This run uses the ASAP7 PDK with modified .lib files. The gates' delay, capacitance and power values were changed, so the results differ from those of the original ASAP7. The other PDK files (.lef, .gds, wire RC) are unchanged.

## src/rtl/lb_reset_pkg.sv

```systemverilog
// Shared constants for the PicoBlaze reset sequencer.
// State encoding, reset-cause codes and a width helper.
package lb_reset_pkg;

  localparam logic [1:0] SYNC    = 2'd0;
  localparam logic [1:0] STRETCH = 2'd1;
  localparam logic [1:0] RELEASE = 2'd2;
  localparam logic [1:0] DONE    = 2'd3;

  localparam logic CAUSE_POR = 1'b0;
  localparam logic CAUSE_SW  = 1'b1;

  function automatic int max(input int a, input int b);
    return (a > b) ? a : b;
  endfunction

endpackage

```

## src/rtl/lb_reset_sync.sv

```systemverilog
// Async-assert / sync-deassert reset synchroniser chain.
// rst_arm is the D input of the last flop (high one edge early).
module lb_reset_sync #(
  parameter int STAGES = 2
) (
  input  logic clk,
  input  logic resetb,
  output logic rst_sync,
  output logic rst_arm
);

  logic [STAGES-1:0] chain;

  always_ff @(posedge clk or negedge resetb) begin
    if (!resetb) begin
      chain <= '0;
    end else begin
      chain <= {chain[STAGES-2:0], 1'b1};
    end
  end

  assign rst_sync = chain[STAGES-1];
  assign rst_arm  = chain[STAGES-2];

endmodule

```

## src/rtl/lb_reset_sequencer.sv

```systemverilog
// Staged multi-domain reset controller with stretch counter
// and a chip-select qualified software reset request.
module lb_reset_sequencer
  import lb_reset_pkg::*;
#(
  parameter int SYNC_STAGES    = 2,
  parameter int STRETCH_CYCLES = 16,
  parameter int STEP_CYCLES    = 8,
  parameter int NUM_OUT        = 4
) (
  input  logic               clk,
  input  logic               resetb,
  input  logic               cs,
  input  logic               sw_reset_req,
  output logic [NUM_OUT-1:0] system_reset,
  output logic               reset_done,
  output logic               reset_cause
);

  localparam int CW =
    max(1, $clog2(max(STRETCH_CYCLES, STEP_CYCLES)));
  localparam int IW =
    (NUM_OUT > 1) ? $clog2(NUM_OUT) : 1;

  localparam logic [CW-1:0] ST_LAST =
    CW'(STRETCH_CYCLES - 1);
  localparam logic [CW-1:0] STEP_LAST =
    CW'(STEP_CYCLES - 1);
  localparam logic [IW-1:0] IDX_LAST =
    IW'(NUM_OUT - 1);
  localparam logic [NUM_OUT-1:0] ONE = 1;

  logic          rst_sync;
  logic          rst_arm;
  logic [1:0]    state;
  logic [CW-1:0] cnt;
  logic [IW-1:0] idx;
  logic          in_sync;
  logic          in_stretch;
  logic          in_release;
  logic          in_done;
  logic          sw_go;

  lb_reset_sync #(
    .STAGES(SYNC_STAGES)
  ) u_sync (
    .clk     (clk),
    .resetb  (resetb),
    .rst_sync(rst_sync),
    .rst_arm (rst_arm)
  );

  assign in_sync    = (state == SYNC);
  assign in_stretch = (state == STRETCH);
  assign in_release = (state == RELEASE);
  assign in_done    = (state == DONE);

  assign sw_go = cs && sw_reset_req && rst_sync &&
                 (in_release || in_done);

  // SYNC exits on the edge rst_sync rises, so that edge is the
  // first stretch cycle and bit 0 falls at SYNC_STAGES+STRETCH.
  always_ff @(posedge clk or negedge resetb) begin
    if (!resetb) begin
      state        <= SYNC;
      cnt          <= '0;
      idx          <= IW'(1);
      system_reset <= '1;
      reset_done   <= 1'b0;
      reset_cause  <= CAUSE_POR;
    end else if (sw_go) begin
      state        <= STRETCH;
      cnt          <= '0;
      system_reset <= '1;
      reset_done   <= 1'b0;
      reset_cause  <= CAUSE_SW;
    end else begin
      unique case (1'b1)
        in_sync: begin
          if (rst_arm) begin
            state <= STRETCH;
            cnt   <= '0;
          end
        end
        in_stretch: begin
          if (cnt == ST_LAST) begin
            system_reset <= system_reset & ~ONE;
            cnt          <= '0;
            idx          <= IW'(1);
            if (NUM_OUT == 1) begin
              state      <= DONE;
              reset_done <= 1'b1;
            end else begin
              state <= RELEASE;
            end
          end else begin
            cnt <= cnt + CW'(1);
          end
        end
        in_release: begin
          if (cnt == STEP_LAST) begin
            system_reset <= system_reset & ~(ONE << idx);
            cnt          <= '0;
            idx          <= idx + IW'(1);
            if (idx == IDX_LAST) begin
              state      <= DONE;
              reset_done <= 1'b1;
            end
          end else begin
            cnt <= cnt + CW'(1);
          end
        end
        in_done: begin
        end
        default: begin
        end
      endcase
    end
  end

endmodule

```

## config.mk

```make
export PLATFORM = asap7
export DESIGN_NAME = lb_reset_sequencer
export DESIGN_NICKNAME = d
export VERILOG_FILES = /design/src/rtl/lb_reset_pkg.sv /design/src/rtl/lb_reset_sync.sv /design/src/rtl/lb_reset_sequencer.sv
export SDC_FILE = /design/constraint.sdc
export NUM_CORES = 1
export LEC_CHECK = 0
export BUFFER_PORTS_ARGS = -buffer_cell BUFx3_ASAP7_75t_R
export CAP_MARGIN = 30
export CORE_MARGIN = 0.75
export CORE_UTILIZATION = 30
export CORNER = TC
export CTS_CLUSTER_DIAMETER = 25
export DETAILED_ROUTE_END_ITERATION = 7
export PLACE_DENSITY = 0.46
export SLEW_MARGIN = 20
export SYNTH_ARGS = -nofsm -noshare
export SYNTH_HDL_FRONTEND = slang
export SYNTH_HIERARCHICAL = 1
export SYNTH_MINIMUM_KEEP_SIZE = 0
export SYNTH_SLANG_ARGS = --single-unit
export TC_NLDM_LIB_FILES = /design/modified/asap7sc7p5t_AO_RVT_TT_nldm_211120.lib /design/modified/asap7sc7p5t_INVBUF_RVT_TT_nldm_220122.lib /design/modified/asap7sc7p5t_OA_RVT_TT_nldm_211120.lib /design/modified/asap7sc7p5t_SIMPLE_RVT_TT_nldm_211120.lib /design/modified/asap7sc7p5t_SEQ_RVT_TT_nldm_220123.lib
```

## constraint.sdc

```tcl
# times in ps, capacitances in fF
create_clock -name clk -period 240 [get_ports clk]
set_input_delay 48 -clock clk [delete_from_list [all_inputs] [get_ports clk]]
set_output_delay 48 -clock clk [all_outputs]
set_load 2 [all_outputs]
```

## asap7_excerpts/config.mk

```make
# From asap7/config.mk (excerpt)
# The design's config.mk overrides what is set with ?=.
export DONT_USE_CELLS          = *x1p*_ASAP7* *xp*_ASAP7*
export DONT_USE_CELLS          += SDF* ICG*
export PLACE_DENSITY ?= 0.60
export MIN_ROUTING_LAYER       ?= M2
export MIN_CLK_ROUTING_LAYER   ?= M4
export MAX_ROUTING_LAYER       ?= M7
```

## asap7_excerpts/tech.lef

```lef
# From asap7/lef/asap7_tech_1x_201209.lef (excerpt)
LAYER M2
  TYPE ROUTING ;
  DIRECTION HORIZONTAL ;
  WIDTH 0.018 ;
  PITCH 0.045 0.036 ;
END M2
LAYER M3
  TYPE ROUTING ;
  DIRECTION VERTICAL ;
  PITCH 0.036 ;
  WIDTH 0.018 ;
END M3
LAYER M4
  TYPE ROUTING ;
  DIRECTION HORIZONTAL ;
  PITCH 0.048 ;
  WIDTH 0.024 ;
END M4
LAYER M5
  TYPE ROUTING ;
  DIRECTION VERTICAL ;
  PITCH 0.048 ;
  WIDTH 0.024 ;
END M5
LAYER M6
  TYPE ROUTING ;
  DIRECTION HORIZONTAL ;
  PITCH 0.064 ;
  WIDTH 0.032 ;
END M6
LAYER M7
  TYPE ROUTING ;
  DIRECTION VERTICAL ;
  PITCH 0.064 ;
  WIDTH 0.032 ;
  TYPE ROUTING ;
  DIRECTION VERTICAL ;
END M7
# From asap7/lef/asap7sc7p5t_28_R_1x_220121a.lef (excerpt)
SITE asap7sc7p5t
  CLASS CORE ;
  SIZE 0.054 BY 0.270 ;
END asap7sc7p5t
```

## asap7_excerpts/setRC.tcl

```tcl
# From asap7/setRC.tcl (excerpt)
# kohm/um and fF/um, for estimates until the routed wires are extracted.
set_layer_rc -layer M2 -resistance 4.62311E-02 -capacitance 1.84542E-01
set_layer_rc -layer M3 -resistance 3.63251E-02 -capacitance 1.53955E-01
set_layer_rc -layer M4 -resistance 2.03083E-02 -capacitance 1.89434E-01
set_layer_rc -layer M5 -resistance 1.93005E-02 -capacitance 1.71593E-01
set_layer_rc -layer M6 -resistance 1.18619E-02 -capacitance 1.76146E-01
set_layer_rc -layer M7 -resistance 1.25311E-02 -capacitance 1.47030E-01
set_wire_rc -signal -resistance 3.23151E-02 -capacitance 1.73323E-01
set_wire_rc -clock -resistance 5.13971E-02 -capacitance 1.44549E-01
```

## asap7_excerpts/modified/cells.lib

```liberty
/* modified .lib (not the original values) */
/* An excerpt, not the whole library; the values are the modified ones that the flow read. Cells:
   for some kinds of gate, the type with the most instances after synthesis of run 1. It also covers
   part of the worst setup path after synthesis of run 1. Some of that path's arcs have their delay
   table, with only the index points near the path's slews and loads. The other tables are samples,
   cut to their first index points. All files have the units and conditions of the first. Everything
   else is left out. */
/* /design/modified/asap7sc7p5t_AO_RVT_TT_nldm_211120.lib (modified) */
library (asap7sc7p5t_AO_RVT_TT_nldm_211120) {
  delay_model : table_lookup;
  capacitive_load_unit (1,ff);
  leakage_power_unit : "1pW";
  time_unit : "1ps";
  voltage_unit : "1V";
  input_threshold_pct_fall : 50;
  input_threshold_pct_rise : 50;
  nom_voltage : 0.7;
  output_threshold_pct_fall : 50;
  output_threshold_pct_rise : 50;
  slew_lower_threshold_pct_fall : 10;
  slew_lower_threshold_pct_rise : 10;
  slew_upper_threshold_pct_fall : 90;
  slew_upper_threshold_pct_rise : 90;
  lu_table_template (delay_template_7x7_x1) {
    variable_1 : input_net_transition;
    variable_2 : total_output_net_capacitance;
  }
  cell (AOI21x1_ASAP7_75t_R) {
    area : 0.11664;
    leakage_power () {
      value : 69.8275;
    }
    pin (Y) {
      direction : output;
      function : "(!A1 * !B) + (!A2 * !B)";
      timing () {
        related_pin : "A1";
        timing_sense : negative_unate;
        timing_type : combinational;
        cell_rise (delay_template_7x7_x1) {
          index_1 ("5, 10, 20");
          index_2 ("0.36, 0.72");
          values ( \
            "9.45759, 11.2263", \
            "10.9012, 12.6531", \
            "13.0551, 15.1641" \
          );
        }
      }
    }
    pin (A1) {
      direction : input;
      capacitance : 1.01239;
      rise_capacitance : 0.999935;
      fall_capacitance : 1.01239;
    }
    pin (A2) {
      direction : input;
      capacitance : 0.876593;
      rise_capacitance : 0.876593;
      fall_capacitance : 0.875843;
    }
    pin (B) {
      direction : input;
      capacitance : 1.03228;
      rise_capacitance : 1.03228;
      fall_capacitance : 1.03048;
    }
  }
}
/* /design/modified/asap7sc7p5t_INVBUF_RVT_TT_nldm_220122.lib (modified) */
library (asap7sc7p5t_INVBUF_RVT_TT_nldm_211120) {
  lu_table_template (delay_template_7x7_x1) {
    variable_1 : input_net_transition;
    variable_2 : total_output_net_capacitance;
  }
  power_lut_template (power_template_7x7_x1) {
    variable_1 : input_transition_time;
    variable_2 : total_output_net_capacitance;
  }
  cell (BUFx6f_ASAP7_75t_R) {
    area : 0.1458;
    leakage_power () {
      value : 212.821;
    }
    pin (Y) {
      direction : output;
      function : "A";
      timing () {
        related_pin : "A";
        timing_sense : positive_unate;
        timing_type : combinational;
        cell_fall (delay_template_7x7_x1) {
          index_1 ("20, 40");
          index_2 ("2.88, 5.76, 11.52");
          values ( \
            "21.0478, 23.2441, 26.9742", \
            "27.001, 29.3063, 33.166" \
          );
        }
      }
    }
    pin (A) {
      direction : input;
      capacitance : 1.09461;
      rise_capacitance : 1.09354;
      fall_capacitance : 1.09461;
    }
  }
  cell (INVx1_ASAP7_75t_R) {
    area : 0.04374;
    leakage_power () {
      value : 25.0678;
    }
    pin (Y) {
      direction : output;
      function : "!A";
      timing () {
        related_pin : "A";
        timing_sense : negative_unate;
        timing_type : combinational;
        cell_rise (delay_template_7x7_x1) {
          index_1 ("5, 10, 20");
          index_2 ("0.72, 1.44");
          values ( \
            "5.04222, 7.18411", \
            "6.35053, 8.47961", \
            "8.46304, 11.1461" \
          );
        }
      }
      internal_power () {
        related_pin : "A";
        rise_power (power_template_7x7_x1) {
          index_1 ("5, 10");
          index_2 ("0.72, 1.44, 2.88");
          values ( \
            "0.105771, 0.108539, 0.110408", \
            "0.101126, 0.103737, 0.104537" \
          );
        }
      }
    }
    pin (A) {
      direction : input;
      capacitance : 0.570334;
      rise_capacitance : 0.570334;
      fall_capacitance : 0.570075;
    }
  }
}
/* /design/modified/asap7sc7p5t_OA_RVT_TT_nldm_211120.lib (modified) */
library (asap7sc7p5t_OA_RVT_TT_nldm_211120) {
  lu_table_template (delay_template_7x7_x1) {
    variable_1 : input_net_transition;
    variable_2 : total_output_net_capacitance;
  }
  power_lut_template (power_template_7x7_x1) {
    variable_1 : input_transition_time;
    variable_2 : total_output_net_capacitance;
  }
  cell (OA211x2_ASAP7_75t_R) {
    area : 0.11664;
    pin (Y) {
      direction : output;
      function : "(A1 * B * C) + (A2 * B * C)";
      timing () {
        related_pin : "A2";
        timing_sense : positive_unate;
        timing_type : combinational;
        cell_fall (delay_template_7x7_x1) {
          index_1 ("5, 10, 20");
          index_2 ("1.44, 2.88, 5.76");
          values ( \
            "35.6603, 40.1469, 47.3313", \
            "37.1623, 41.6355, 48.8055", \
            "40.4467, 44.9149, 52.094" \
          );
        }
      }
    }
    pin (A1) {
      direction : input;
      capacitance : 0.453926;
      rise_capacitance : 0.449304;
      fall_capacitance : 0.453926;
    }
    pin (A2) {
      direction : input;
      capacitance : 0.480724;
      rise_capacitance : 0.480485;
      fall_capacitance : 0.480724;
    }
    pin (B) {
      direction : input;
      capacitance : 0.366245;
      rise_capacitance : 0.366245;
      fall_capacitance : 0.360421;
    }
    pin (C) {
      direction : input;
      capacitance : 0.376142;
      rise_capacitance : 0.376142;
      fall_capacitance : 0.368146;
    }
  }
  cell (OA21x2_ASAP7_75t_R) {
    area : 0.10206;
    leakage_power () {
      value : 97.8021;
    }
    pin (Y) {
      direction : output;
      function : "(A1 * B) + (A2 * B)";
      timing () {
        related_pin : "A2";
        timing_sense : positive_unate;
        timing_type : combinational;
        cell_fall (delay_template_7x7_x1) {
          index_1 ("10, 20");
          index_2 ("1.44, 2.88");
          values ( \
            "28.3775, 32.2923", \
            "31.9376, 35.8511" \
          );
        }
      }
      internal_power () {
        related_pin : "B";
        when : "(!A1 * A2)";
        rise_power (power_template_7x7_x1) {
          index_1 ("5, 10");
          index_2 ("1.44, 2.88");
          values ( \
            "0.19566, 0.205116", \
            "0.191489, 0.200659" \
          );
        }
      }
    }
    pin (A1) {
      direction : input;
      capacitance : 0.515856;
      rise_capacitance : 0.508845;
      fall_capacitance : 0.515856;
    }
    pin (A2) {
      direction : input;
      capacitance : 0.543949;
      rise_capacitance : 0.543049;
      fall_capacitance : 0.543949;
    }
    pin (B) {
      direction : input;
      capacitance : 0.532568;
      rise_capacitance : 0.532568;
      fall_capacitance : 0.525553;
    }
  }
}
/* /design/modified/asap7sc7p5t_SIMPLE_RVT_TT_nldm_211120.lib (modified) */
library (asap7sc7p5t_SIMPLE_RVT_TT_nldm_211120) {
  lu_table_template (delay_template_7x7_x1) {
    variable_1 : input_net_transition;
    variable_2 : total_output_net_capacitance;
  }
  cell (AND2x2_ASAP7_75t_R) {
    area : 0.08748;
    leakage_power () {
      value : 122.825;
    }
    pin (Y) {
      direction : output;
      function : "(A * B)";
      timing () {
        related_pin : "A";
        timing_sense : positive_unate;
        timing_type : combinational;
        cell_rise (delay_template_7x7_x1) {
          index_1 ("5, 10");
          index_2 ("1.44, 2.88, 5.76");
          values ( \
            "17.4632, 20.6834, 26.2782", \
            "18.5518, 21.7623, 27.3786" \
          );
        }
      }
    }
    pin (A) {
      direction : input;
      capacitance : 0.45916;
      rise_capacitance : 0.45916;
      fall_capacitance : 0.446598;
    }
    pin (B) {
      direction : input;
      capacitance : 0.500006;
      rise_capacitance : 0.499724;
      fall_capacitance : 0.500006;
    }
  }
  cell (NAND3x1_ASAP7_75t_R) {
    area : 0.16038;
    leakage_power () {
      value : 90.0792;
    }
    pin (Y) {
      direction : output;
      function : "(!A) + (!B) + (!C)";
      timing () {
        related_pin : "A";
        timing_sense : negative_unate;
        timing_type : combinational;
        cell_rise (delay_template_7x7_x1) {
          index_1 ("5, 10, 20");
          index_2 ("0.72, 1.44");
          values ( \
            "6.90096, 9.16752", \
            "8.06439, 10.3439", \
            "10.4464, 12.8096" \
          );
        }
      }
    }
    pin (A) {
      direction : input;
      capacitance : 1.16422;
      rise_capacitance : 1.16324;
      fall_capacitance : 1.16422;
    }
    pin (B) {
      direction : input;
      capacitance : 1.1343;
      rise_capacitance : 1.1343;
      fall_capacitance : 1.08645;
    }
    pin (C) {
      direction : input;
      capacitance : 1.0872;
      rise_capacitance : 1.0872;
      fall_capacitance : 1.03484;
    }
  }
  cell (NOR2x1_ASAP7_75t_R) {
    area : 0.08748;
    leakage_power () {
      value : 62.3677;
    }
    pin (Y) {
      direction : output;
      function : "(!A * !B)";
      timing () {
        related_pin : "A";
        timing_sense : negative_unate;
        timing_type : combinational;
        cell_rise (delay_template_7x7_x1) {
          index_1 ("5, 10");
          index_2 ("0.72, 1.44");
          values ( \
            "6.07748, 7.91469", \
            "7.06208, 8.91379" \
          );
        }
      }
    }
    pin (A) {
      direction : input;
      capacitance : 0.89121;
      rise_capacitance : 0.857731;
      fall_capacitance : 0.89121;
    }
    pin (B) {
      direction : input;
      capacitance : 0.90529;
      rise_capacitance : 0.90529;
      fall_capacitance : 0.903092;
    }
  }
  cell (OR3x1_ASAP7_75t_R) {
    area : 0.08748;
    leakage_power () {
      value : 86.9321;
    }
    pin (Y) {
      direction : output;
      function : "(A) + (B) + (C)";
      timing () {
        related_pin : "A";
        timing_sense : positive_unate;
        timing_type : combinational;
        cell_fall (delay_template_7x7_x1) {
          index_1 ("10, 20");
          index_2 ("1.44, 2.88, 5.76");
          values ( \
            "23.0898, 27.5897, 35.419", \
            "25.2646, 29.7591, 37.594" \
          );
        }
      }
    }
    pin (A) {
      direction : input;
      capacitance : 0.65066;
      rise_capacitance : 0.65066;
      fall_capacitance : 0.648353;
    }
    pin (B) {
      direction : input;
      capacitance : 0.608368;
      rise_capacitance : 0.595917;
      fall_capacitance : 0.608368;
    }
    pin (C) {
      direction : input;
      capacitance : 0.608683;
      rise_capacitance : 0.59507;
      fall_capacitance : 0.608683;
    }
  }
  cell (TIEHIx1_ASAP7_75t_R) {
    area : 0.04374;
    leakage_power () {
      value : 0.543636;
    }
    pin (H) {
      direction : output;
      function : "1";
    }
  }
  cell (XOR2x2_ASAP7_75t_R) {
    area : 0.16038;
    leakage_power () {
      value : 224.937;
    }
    pin (Y) {
      direction : output;
      function : "(A * !B) + (!A * B)";
      timing () {
        related_pin : "A";
        timing_sense : positive_unate;
        timing_type : combinational;
        when : "!B";
        cell_rise (delay_template_7x7_x1) {
          index_1 ("5, 10, 20");
          index_2 ("1.44, 2.88, 5.76");
          values ( \
            "18.8138, 22.0046, 27.473", \
            "19.7991, 22.9876, 28.4559", \
            "21.6259, 24.7996, 30.2488" \
          );
        }
      }
    }
    pin (A) {
      direction : input;
      capacitance : 0.865587;
      rise_capacitance : 0.788798;
      fall_capacitance : 0.865587;
    }
    pin (B) {
      direction : input;
      capacitance : 0.913709;
      rise_capacitance : 0.913709;
      fall_capacitance : 0.906477;
    }
  }
}
/* /design/modified/asap7sc7p5t_SEQ_RVT_TT_nldm_220123.lib (modified) */
library (asap7sc7p5t_SEQ_RVT_TT_nldm_220123) {
  lu_table_template (delay_template_7x7) {
    variable_1 : input_net_transition;
    variable_2 : total_output_net_capacitance;
  }
  power_lut_template (passive_power_template_7x1) {
    variable_1 : input_transition_time;
  }
  cell (DFFASRHQNx1_ASAP7_75t_R) {
    area : 0.37908;
    leakage_power () {
      value : 294.326;
    }
    pin (QN) {
      direction : output;
      function : "IQN";
      timing () {
        related_pin : "CLK";
        timing_sense : non_unate;
        timing_type : rising_edge;
        cell_fall (delay_template_7x7) {
          index_1 ("5, 10");
          index_2 ("0.72, 1.44");
          values ( \
            "50.2236, 55.8077", \
            "51.8667, 57.4636" \
          );
        }
      }
    }
    pin (CLK) {
      direction : input;
      capacitance : 0.435125;
      rise_capacitance : 0.435125;
      fall_capacitance : 0.43343;
      internal_power () {
        when : "(!D * !RESETN * !SETN * !QN)";
        rise_power (passive_power_template_7x1) {
          index_1 ("5, 10");
          values ( \
            "0.296386, 0.29316" \
          );
        }
      }
    }
    pin (D) {
      direction : input;
      capacitance : 0.527978;
      rise_capacitance : 0.527978;
      fall_capacitance : 0.52523;
    }
    pin (RESETN) {
      direction : input;
      capacitance : 0.695403;
      rise_capacitance : 0.695403;
      fall_capacitance : 0.693085;
    }
    pin (SETN) {
      direction : input;
      capacitance : 1.01468;
      rise_capacitance : 1.01261;
      fall_capacitance : 1.01468;
    }
    ff (IQN,IQNN) {
      clear : "!SETN";
      clocked_on : "CLK";
      next_state : "!D";
      preset : "!RESETN";
    }
  }
}
```

Results with the modified .lib:
# After elaboration in Yosys (flattened, before gate mapping)
# Index checks and enable logic that the tools add are counted.
# word_totals
output_inout_bits	6
regBits	16
wordCells	66
# op_classes
reduce_logical	17
muxes	22
eq_ne	13
addsub	2
n_bitwise	3
n_shift	1
# ops
cell	count
4-bit two-way mux	6
2-bit two-way mux	7
3-bit by 1-bit != test with 1-bit output (second input constant)	4
4-bit case mux with 3 select lines	1
3-bit AND reduction	3
4-bit case mux with 2 select lines	1
2-bit nonzero test	4
2-bit == test (second input constant)	3
2-bit by 1-bit != test with 1-bit output (second input constant)	3
2-bit case mux with 3 select lines	1
1-bit two-way mux	5
5-bit AND reduction	1
4-bit by 1-bit adder with 4-bit output (second input constant)	1
4-bit AND	1
4-bit by 3-bit == test with 1-bit output (second input constant)	1
4-bit == test (second input constant)	1
4-bit inverter	1
2-bit case mux with 2 select lines	1
4-bit AND reduction	1
4-bit nonzero test	1
1-bit by 2-bit << shifter with 4-bit output (first input constant)	1
1-bit logical AND	3
3-bit nonzero test	1
2-bit by 1-bit adder with 2-bit output (second input constant)	1
5 further kinds	5

# Depth between registers and ports, before layout
# Gate-level depths: netlist of run 1.
# depth
word_depth	6
ltp_mapped	5
mapped_depth_nobuf	5

# Cells and area by module
# The synthesis of run 1 kept the hierarchy.
# modules_own_cells
mod	cells_each	n_inst	area_each_um2	seq_area_each_um2
lb_reset_sequencer	90	1	12.889	5.307
lb_reset_sync	5	1	0.919	0.758

# Worst setup path after synthesis of run 1
# No wires, ideal clock.
# synth_path
path_type	register -> register
start	reg cnt[0]
end	reg cnt[3]
slack_ps	24.3
setup_ps	8.3
stages_incl_launch_ff	6
arrival_ps	207.4
required_time_ps	231.7
cell_sequence	DFFASRHQNx1 BUFx6f OR3x1 OA211x2 OA211x2 OA21x2
# synth_between
elab_chain_cells	4
elab_cells_between_ends	7
classes_between	add/sub (1); eq/ne (2); mux (4)
# synth_rtl
item	line	rtl
start, declared	lb_reset_sequencer.sv:36	logic [CW-1:0] cnt;
start signal, assigned	lb_reset_sequencer.sv:97	cnt <= cnt + CW'(1);
start signal, assigned	lb_reset_sequencer.sv:110	cnt <= cnt + CW'(1);
4-bit by 1-bit adder with 4-bit output, or another cell as far along	lb_reset_sequencer.sv:97, lb_reset_sequencer.sv:110	
4-bit two-way mux (on tied branches)	lb_reset_sequencer.sv:101, lb_reset_sequencer.sv:86	
4-bit case mux with 3 select lines *	lb_reset_sequencer.sv:78	unique case (1'b1)
4-bit two-way mux *	lb_reset_sequencer.sv:71	end else if (sw_go) begin
# Every way passes the cells marked *; elsewhere a longest branch is shown, timed or not.
# A chain may end at the register's enable or synchronous reset.

# Worst setup path after layout of run 1
# layout_path
start	reg state[0]
end	reg cnt[3]
# layout_between
elab_chain_cells	5
elab_cells_between_ends	11
classes_between	eq/ne (4); mux (2); reduce/logical (5)
# layout_rtl
item	line	rtl
start, declared	lb_reset_sequencer.sv:35	logic [1:0] state;
start signal, assigned	lb_reset_sequencer.sv:65	state <= SYNC;
start signal, assigned	lb_reset_sequencer.sv:72	state <= STRETCH;
start signal, assigned	lb_reset_sequencer.sv:81	state <= STRETCH;
2-bit == test (on tied branches)	lb_reset_sequencer.sv:55, lb_reset_sequencer.sv:56	
1-bit logical OR	lb_reset_sequencer.sv:59	(in_release || in_done);
1-bit logical AND	lb_reset_sequencer.sv:58	assign sw_go = cs && sw_reset_req && rst_sync &&
3-bit by 1-bit != test with 1-bit output (no line) / 4-bit nonzero test (equally long branches)	-	
2-bit AND reduction (no line)	-	
# Parallel ways exist; a longest one is shown, timed or not.

# The excerpt's cells in the synthesized netlist of run 1
# synth_cells_by_type
cell_type	count	area_um2
DFFASRHQNx1	16	6.065
INVx1	12	0.525
OA21x2	7	0.714
AOI21x1	4	0.467
OA211x2	4	0.467
AND2x2	4	0.350
OR3x1	4	0.350
NAND3x1	2	0.321
BUFx6f	2	0.292
NOR2x1	2	0.175
TIEHIx1	2	0.087
XOR2x2	1	0.160
other types (19)	35	3.835
all cells	95	13.807

# Slew, load and delay along the worst setup path after synthesis of run 1
# No wires, ideal clock.
# synth_launch
path_type	register -> register
launch_clock_arrival_ps	0.0
# synth_arcs
cell_type	pins	edges	in_slew_ps	output_load_fF	arc_delay_ps
DFFASRHQNx1	CLK to QN	rise to fall	0.0	1.09	51.5
BUFx6f	A to Y	fall to fall	23.6	6.34	24.7
OR3x1	A to Y	fall to fall	12.1	2.37	26.4
OA211x2	A2 to Y	fall to fall	17.7	1.63	40.3
OA211x2	A2 to Y	fall to fall	18.4	0.54	37.1
OA21x2	A2 to Y	fall to fall	14.1	0.53	27.4
# synth_capture
arrival_ps	207.4
required_time_ps	231.7
slack_ps	24.3

Results with the modified .lib:
==> reports/results.tsv, run 1 <==
metric	value	unit
crit_required	268	ps
yosysTopAreaCell	DFFASRHQNx1	
finalCritPeriodShare	96.65	%
htreeDepth	1	
cp_cell_sequence	XOR2x2, OA21x2, AO211x2, OA21x2	
syn_area_per_cell	0.1453	um^2
synthArstFlopShare	100.0	%
synth_comb_area_leader	compound AO/OA/AOI/OAI gates	
ys_seq_area_share	43.93	%
fp.dieW	8.284	um
relSlewSlack	78.13	%
synth_compound_area_share	24.08	%
arrival	260	ps
rows	24	
cp_max_fo	10	
maxCapViolCount	0	
dp.final_hpwl	175.6	um
portBuffers	9	
clock_latency	43	ps
layout_min_cycle_time	232.0	ps
synth_area_leaders	DFFASRHQNx1, OA21x2, OAI21x1	
ys_types	31	
end_kind	flop	
p_leak	8.555	nW
ioPinCount	10	
hold_viol	0	
max_clock_freq	4311	MHz
fin_tns_setup	0	ps
yosys.area_share.simple	19.01	%
grt_pass1_wl	392	um
wl_m2	100	um
cts_max_path_buffers	2	
wirelength	230	um
synth_seq_cells	16	
synth_top_area_share	43.93	%
synth-xor-area-share	1.162	%
layout-drive-gt1-share	34.15	%
hold_class	input pin to asynchronous set/reset pin	
start_util	31.57	%
multi_input_area	6.109	um^2
cpPeakStageDelay	87	ps
dieHeight	8.284	um
ir_worst_vdd	2.976	mV
tritoncts	built	
dr_wl_m3	112	um
crit_type	flop to flop	
fin_skew	3.635	ps
drtAntennaViolNets	0	
fillers	238	
area_growth	21.02	%
cp_common_cell	OA21x2	
synth_cells	95	
tightest_slew	69.99	ps
grt_max_degree	17	
drt-vias-per-instance	5.444	
syn_area	13.81	um^2
grt_overflow	0	
hold_buffers	1	
post_cts_resize_count	0	
rsz0062_at_grt	no	
grt_pass1_vias	896	
grt_usage	4.698	%
cts_post_setup_buffers_inserted	0	
die-area	68.62	um^2
cts.sink_count	16	
ys.flop_type	DFFASRHQNx1	
cp_slowest_cell	DFFASRHQNx1	
wl_per_cell	1.345	um
root_buffer	BUFx2	
r2r_slack	8	ps
post-route-drc-count	0	
outcome	finished clean	
antenna_cells	0	
synth_fa_ha_area_share	0	%
slew_violations	0	
wl_m4	11	um
power_density	21830	nW/um^2
drt_iter0_drc	45	
total_power	0.3647	mW
core_area	43.74	um^2
final-setup-viol-count	0	
cts_made_buffers	3	
regArea	6.065	um^2
first_pass_iters	2	
clk_pin_slew	27	ps
final_nets	128	
final_util	38.20	%
routabilityCongestion	0.5068	
via_count	931	
cp-start-kind	flop	
ys.warnings.count	33	
-- layout make-up --
class,instances,area share [%]
clock buffers,4,2.007
inverters,15,4.538
multi-input cells,56,36.56
flip-flops and latches,16,36.30
well taps,48,8.377
tie cells,17,4.450
repair buffers,15,7.766
-- critical path, delay by kind of cell (launching register included) --
kind	cells	cell delay, ps
AO/OA/AOI/OAI	3	88
flip-flops	1	87
XOR/XNOR	1	41
-- layout by cell type (no fill, tap or decap), types with 2 or more instances in the layout --
cell         instances
TIEHIx1             17
DFFASRHQNx1         16
BUFx3               14
INVx1               12
OA21x2               7
OAI21x1              6
AND2x2               4
OR3x1                4
OA211x2              4
AOI21x1              4
AO21x1               4
BUFx2                4
AND3x1               3
NAND3x1              2
OR2x2                2
AND4x1               2
NOR2x1               2
NAND2x1              2
AND5x1               2
INVx2                2
-- cells in the mapped netlist, types with 3 or more instances --
library cell,number
INVx1,12
AOI21x1,4
OA21x2,7
OR3x1,4
AO21x1,4
DFFASRHQNx1,16
OA211x2,4
OAI21x1,6
AND3x1,3
AND2x2,4
-- sequential cells by signal, summed over array words and instances, names as in the netlist --
register / flops
reset_done: 1
reset_cause: 1
system_reset: 4
idx: 2
state: 2
u_sync/chain: 2
cnt: 4
-- path summary, 6_finish.rpt --
path	startpoint	cells after the start	end
worst max register to register	state[0]	4	cnt[3]
worst min register to register	u_sync/chain[0]	1	u_sync/chain[1]
worst min-delay path	resetb	2	reset_cause
worst max-delay path	state[0]	4	cnt[3]
max in group asynchronous	resetb	2	system_reset[3]
min in group clk	cs	4	state[1]
-- cells by family (layout without fill, tap and decap cells) --
| group | after synthesis | count (layout) |
|---|---|---|
| simple gates | 26 | 26 |
| xor+xnor | 1 | 1 |
| compound gates | 29 | 29 |
| buf+inv | 21 | 34 |
| flops | 16 | 16 |
| other cells | 2 | 17 |
-- routing by layer --
metal | part of all wire, % | track usage, %
M5 | 2.6 | 2.184
M4 | 4.8 | 1.403
M6 | 0 | 0
M3 | 49 | 9.026
M2 | 43 | 10.29
M7 | 0 | 0
-- metrics by stage --
| step | hold WS [ps] | cell area, um^2 | std cells | setup WS, ps |
|---|---|---|---|---|
| 2_1_floorplan | 22.40 | 14.46 | 110 | 24.30 |
| 3_3_place_gp | 47.69 | 16.30 | 166 | 14.75 |
| 3_5_place_dp | 47.55 | 16.30 | 166 | 13.64 |
| 4_1_cts | 15.31 | 16.71 | 171 | 8.541 |
| 5_1_grt | 13.63 | 16.71 | 171 | 1.608 |
| 6_report | 16.37 | 16.71 | 171 | 8.049 |
-- power by group --
group / leakage (nW) / internal [mW] / switching [mW]
logic: 5.40 / 0.0887 / 0.0889
clock network: 0.177 / 0.0205 / 0.0246
registers: 2.98 / 0.115 / 0.0273
No activity file was read; power rests on OpenSTA's default activity.
==> run 2, diff against run 1 <==
- SYNTH_HIERARCHICAL: 1 -> unset
- SYNTH_MINIMUM_KEEP_SIZE: 0 -> unset
Results with the modified .lib:
==> run 2 against run 1 <==
Non-clock buffer count grew 3. Sequential power shrank 16%. Final area shrank 3.1%. Worst hold slack lost 15 ps. Via count shrank 5.3%. Synthesized cell count shrank 5.3%. Area after synthesis shrank 7.7%. Clock power shrank 20%. Largest power group unchanged.
==> reports/results.tsv, run 2 <==
metric	value	unit	change
crit_type	flop to flop		
dp_slack	12.05	ps	-1.584 ps
p_leak	8.518	nW	-0.44%
top_regs	cnt (4), system_reset (4)		
dp.final_hpwl	169.9	um	-3.2%
yosys-top-cells-count	DFFASRHQNx1, INVx1, AND2x2		
seqPwrFrac	40.2	%	+1.3 points
drt-vias-per-instance	5.219		-4.1%
crit_required	280	ps	+11 ps
r2r_slack	10	ps	+2 ps
synth_seq_cells	16		unchanged
relSlewSlack	81.28	%	+3.2 points
final_common_cell	BUFx3		
hold_class	input pin to asynchronous set/reset pin		
wl_m4	14	um	+27%
arrival	269	ps	+9 ps
clk_pin_slew	27	ps	about the same
drtAntennaViolNets	0		unchanged
via_count	882		-5.3%
ys_types	26		-16%
hold_buffers	0		-1
synthArstFlopShare	100.0	%	unchanged
grt_usage	4.567	%	-0.13 points
wirelength	213	um	-7.4%
synth_cells	90		-5.3%
outcome	finished clean		
power_density	18290	nW/um^2	-16%
clock_latency	42	ps	about the same
final_area	16.20	um^2	-3.1%
layout-drive-gt1-share	35.77	%	+1.6 points
tightest_slew	59.91	ps	-10.09 ps
maxCapViolCount	0		unchanged
ys.flop_type	DFFASRHQNx1		
grt_pass1_wl	374	um	-4.6%
placed_area	15.80	um^2	-3.0%
syn_area_per_cell	0.1416	um^2	-2.6%
core_area	40.24	um^2	-8.0%
final_util	40.25	%	+2.1 points
combPwrFrac	47.7	%	-1.0 points
grt_max_degree	17		unchanged
area_growth	27.12	%	
cts_made_buffers	3		unchanged
final-setup-viol-count	0		unchanged
cp_max_fo	8		-2
yosysTopAreaCell	DFFASRHQNx1		
fin_cells	169		-1.2%
fp.dieW	8.017	um	-3.2%
cts_max_path_buffers	2		unchanged
dr_wl_m3	98	um	-13%
finalCritPeriodShare	95.73	%	-0.91 points
htreeDepth	1		unchanged
grt_overflow	0		unchanged
cts.sink_count	16		unchanged
netSwitchingPower	0.1026	mW	-27%
synth_area_leaders	DFFASRHQNx1, AND2x2, INVx1		
root_buffer	BUFx2		
dieHeight	8.017	um	-3.2%
first_pass_iters	2		unchanged
portBuffers	9		unchanged
wl_per_cell	1.260	um	-6.3%
post-route-drc-count	0		unchanged
ir_worst_vdd	4.516	mV	+52%
final_nets	129		+0.78%
final.setup.worst_slack	10.24	ps	+2.195 ps
cp-start-kind	flop		
swShare	34.64	%	-4.0 points
hold_viol	0		unchanged
total_power	0.2963	mW	-19%
layout_min_cycle_time	229.8	ps	-2.195 ps
synth_top_area_share	47.60	%	+3.7 points
antenna_cells	0		unchanged
slew_violations	0		unchanged
dp_cells	164		-1.2%
ioPinCount	10		unchanged
clkPwrFrac	12.1	%	-0.3 points
drt_iter0_drc	56		+24%
routabilityCongestion	0.4908		-3.2%
ys.warnings.count	1		-97%
grt_pass1_vias	839		-6.4%
rsz0062_at_grt	no		
die-area	64.27	um^2	-6.3%
intPower	0.1937	mW	-13%
end_kind	flop		
fin_skew	3.232	ps	-0.4032 ps
max_clock_freq	4352	MHz	+0.96%
tritoncts	built		
rows	23		-4.2%
wl_m2	93	um	-7.0%
layout_common_cells	BUFx3, TIEHIx1, DFFASRHQNx1, INVx1, AND2x2		
start_util	31.67	%	+0.10 points
yosysMostFrequentCell	DFFASRHQNx1		
syn_area	12.74	um^2	-7.7%
ys_seq_area_share	47.60	%	+3.7 points
==> run 2: cell types whose count changed in the layout (fill, tap and decap cells not counted), sizes merged, moves of 2 or more <==
cell / before / now
AND2: 4 / 6
AND4: 2 / 4
AND5: 2 / 0
NAND3: 2 / 0
BUF: 19 / 21
OAI21: 6 / 3
NAND2: 2 / 5
AO21: 4 / 7
OA21: 7 / 5
==> run 2: metrics by stage <==
step	hold WS (ps)	setup TNS [ps]
5_1_grt	0.1860	0
3_5_place_dp	48.01	0
6_report	1.196	0
2_1_floorplan	22.40	-1.620
3_3_place_gp	47.38	0
4_1_cts	0.9631	0
==> run 2: worst max-delay path, stage by stage, from the launching register on <==
cell and delay (ps):
DFFASRHQNx1 73, INVx2 17, OA211x2 43, AO21x2 34
AO21x1 26, AO32x1 33
==> run 2: kinds of logic (layout without fill, tap and decap cells) <==
logic type | count (synthesis) | after routing | synth area share (%)
simple gates | 30 | 30 | 21.74
compound gates | 25 | 25 | 22.20
buf+inv | 18 | 35 | 8.124
flops | 16 | 16 | 47.60
other cells | 1 | 17 | 0.3432
==> run 2: path summary, 6_finish.rpt <==
check                      cells after the start               to            start
min in group clk                               1  u_sync.chain[1]  u_sync.chain[0]
max in group asynchronous                      1  system_reset[0]           resetb
max                                            5           cnt[3]         state[1]
max reg2reg                                    5           cnt[3]         state[1]
min                                            1           idx[1]           resetb
min reg2reg                                    1  u_sync.chain[1]  u_sync.chain[0]
==> run 2: final cells by class <==
type                    count  area (um^2)
multi-input cells          55        5.599
repair buffers             18        1.575
tie cells                  17       0.7436
clock buffers               3       0.2187
well taps                  46        1.341
fillers                   215        24.04
inverters                  14       0.6561
flip-flops and latches     16        6.065
==> run 2: repair_timing <==
action / CTS / global route
gates resized for setup: 0 / 0
setup buffers: 0 / 2
endpoints found under the setup margin: 0 / 1
==> run 2: power by group through the flow <==
stage	logic, mW	clock network [mW]	registers (mW)
3_5_place_dp	0.140	0	0.122
2_1_floorplan	0.102	0	0.125
3_3_place_gp	0.140	0	0.121
4_1_cts	0.141	0.0375	0.120
6_report	0.141	0.0359	0.119
5_1_grt	0.150	0.0394	0.121
==> run 2: per-layer routing <==
layer	global-route usage, %	part of all wire [%]
M7	0	0
M6	0	0
M5	2.386	3.3
M4	1.385	6.6
M3	8.178	46
M2	10.56	44
==> run 3, diff against run 2 <==
- SETUP_SLACK_MARGIN: unset -> 40.0
- clock period: 240 -> 280 ps (I/O delays scaled with it)
Results with the modified .lib:
==> run 3 against run 2 <==
Via count fell by 0.11%. Flip-flop and latch count did not move. Clock skew rose by 0.36 ps. Critical path depth did not move. Maximum frequency rose by 0.29%. Wire length rose by 2.8%. Combinational power fell by 25%. Final area fell by 2.3%. Utilization fell by 0.94 points. Largest cell class unchanged. Largest power group is now sequential cells.
==> reports/results.tsv, run 3 (synthesized netlist as in run 2, its figures left out) <==
metric	value	unit	change
fp.dieW	8.017	um	unchanged
cts_made_buffers	3		unchanged
dp.final_hpwl	161.5	um	-4.9%
cts_max_path_buffers	2		unchanged
top_regs	cnt (4), system_reset (4)		
ir_worst_vdd	3.654	mV	-19%
wl_per_cell	1.335	um	+6.0%
grt_pass1_wl	367	um	-1.9%
crit_type	flop to flop		
tritoncts	built		
dr_wl_m3	95	um	-3.1%
drtAntennaViolNets	0		unchanged
clock_latency	43	ps	about the same
clk_pin_slew	29	ps	+2 ps
maxCapViolCount	0		unchanged
fin_tns_setup	0	ps	unchanged
wirelength	219	um	+2.8%
tightest_slew	61.89	ps	+1.983 ps
arrival	255	ps	-14 ps
via_count	881		-0.11%
placed_area	15.19	um^2	-3.9%
final_common_cell	TIEHIx1		
rows	23		unchanged
start_util	31.67	%	unchanged
area_growth	24.14	%	
finalHoldWorstSlack	8.680	ps	+7.485 ps
wl_m2	105	um	+13%
drt_iter0_drc	42		-25%
total_power	0.2457	mW	-17%
cp-start-kind	flop		
hold_class	input pin to asynchronous set/reset pin		
outcome	finished clean		
p_leak	8.259	nW	-3.0%
cp_max_fo	6		-2
hold_viol	0		unchanged
antenna_cells	0		unchanged
core_area	40.24	um^2	unchanged
htreeDepth	1		unchanged
portBuffers	9		unchanged
grt_usage	4.497	%	-0.070 points
max_clock_freq	4365	MHz	+0.29%
post-route-drc-count	0		unchanged
r2r_cells	5		unchanged
fin_skew	3.592	ps	+0.3594 ps
finalCritPeriodShare	81.82	%	-14 points
layout_common_cells	TIEHIx1, DFFASRHQNx1, INVx1, BUFx3, AND2x2		
highest_layer	M5		
final_nets	124		-3.9%
end_kind	flop		
dieHeight	8.017	um	unchanged
first_pass_iters	2		unchanged
layout_min_cycle_time	229.1	ps	-0.6679 ps
crit_required	306	ps	+27 ps
cts.sink_count	16		unchanged
grt_max_degree	17		unchanged
final_area	15.82	um^2	-2.3%
relSlewSlack	80.66	%	-0.62 points
final-setup-viol-count	0		unchanged
root_buffer	BUFx2		
power_density	15530	nW/um^2	-15%
layout-drive-gt1-share	33.05	%	-2.7 points
routabilityCongestion	0.4917		+0.18%
drt-vias-per-instance	5.372		+2.9%
wl_m4	11	um	-21%
ioPinCount	10		unchanged
rsz0062_at_grt	no		
grt_overflow	0		unchanged
slew_violations	0		unchanged
die-area	64.27	um^2	unchanged
grt_pass1_vias	803		-4.3%
[run 3: cell count changes in the layout (fill, tap and decap cells not counted)]
cell / before / now
BUFx6f: 0 / 1
BUFx3: 18 / 12
[run 3: path summary, 6_finish.rpt]
check | start | slack (ps) | endpoint
min | resetb | 9 | idx[1]
max reg2reg | cnt[0] | 51 | idx[0]
max | cnt[0] | 51 | idx[0]
max in group asynchronous | resetb | 235 | system_reset[0]
min reg2reg | u_sync.chain[0] | 46 | u_sync.chain[1]
min in group clk | u_sync.chain[0] | 46 | u_sync.chain[1]
[run 3: layer usage]
metal | up-vias | GRT usage, %
M1 | 342 | -
M2 | 501 | 10.93
M3 | 30 | 7.738
M4 | 8 | 1.322
M5 | 0 | 2.187
M6 | 0 | 0
M7 | - | 0
[run 3: what timing repair did]
item,in CTS,in global routing
setup buffers,3,1
hold buffers,0,0
endpoints found under the setup margin,1,1
gates resized for setup,0,0
[run 3: worst max-delay path, stage by stage (launching register included)]
cell         delay (ps)
DFFASRHQNx1          77
NOR3x1               22
AO211x2              33
OA211x2              45
AND2x2               22
AOI21x1              12
[run 3: per-stage QoR]
step           utilization [%]  worst slack (ps)  cells
2_1_floorplan                -             38.38    106
3_3_place_gp             37.75             42.10    157
3_5_place_dp             37.75             42.71    157
4_1_cts                  39.09             42.71    163
5_1_grt                  39.31             41.65    164
6_report                 39.31             50.91    164
[run 3: layout make-up]
cell class	count	area, um^2
timing repair buffer	13	1.196
tie	17	0.7436
clock buffer	3	0.2187
sequential	16	6.065
fill	214	24.42
tap	46	1.341
inverter	14	0.6561
multi-input combinational	55	5.599
[run 3: power breakdown]
part | switching, mW | internal, mW | leakage, nW
logic | 0.0492 | 0.0566 | 5.23
registers | 0.0177 | 0.0900 | 2.93
clock network | 0.0211 | 0.0112 | 0.106
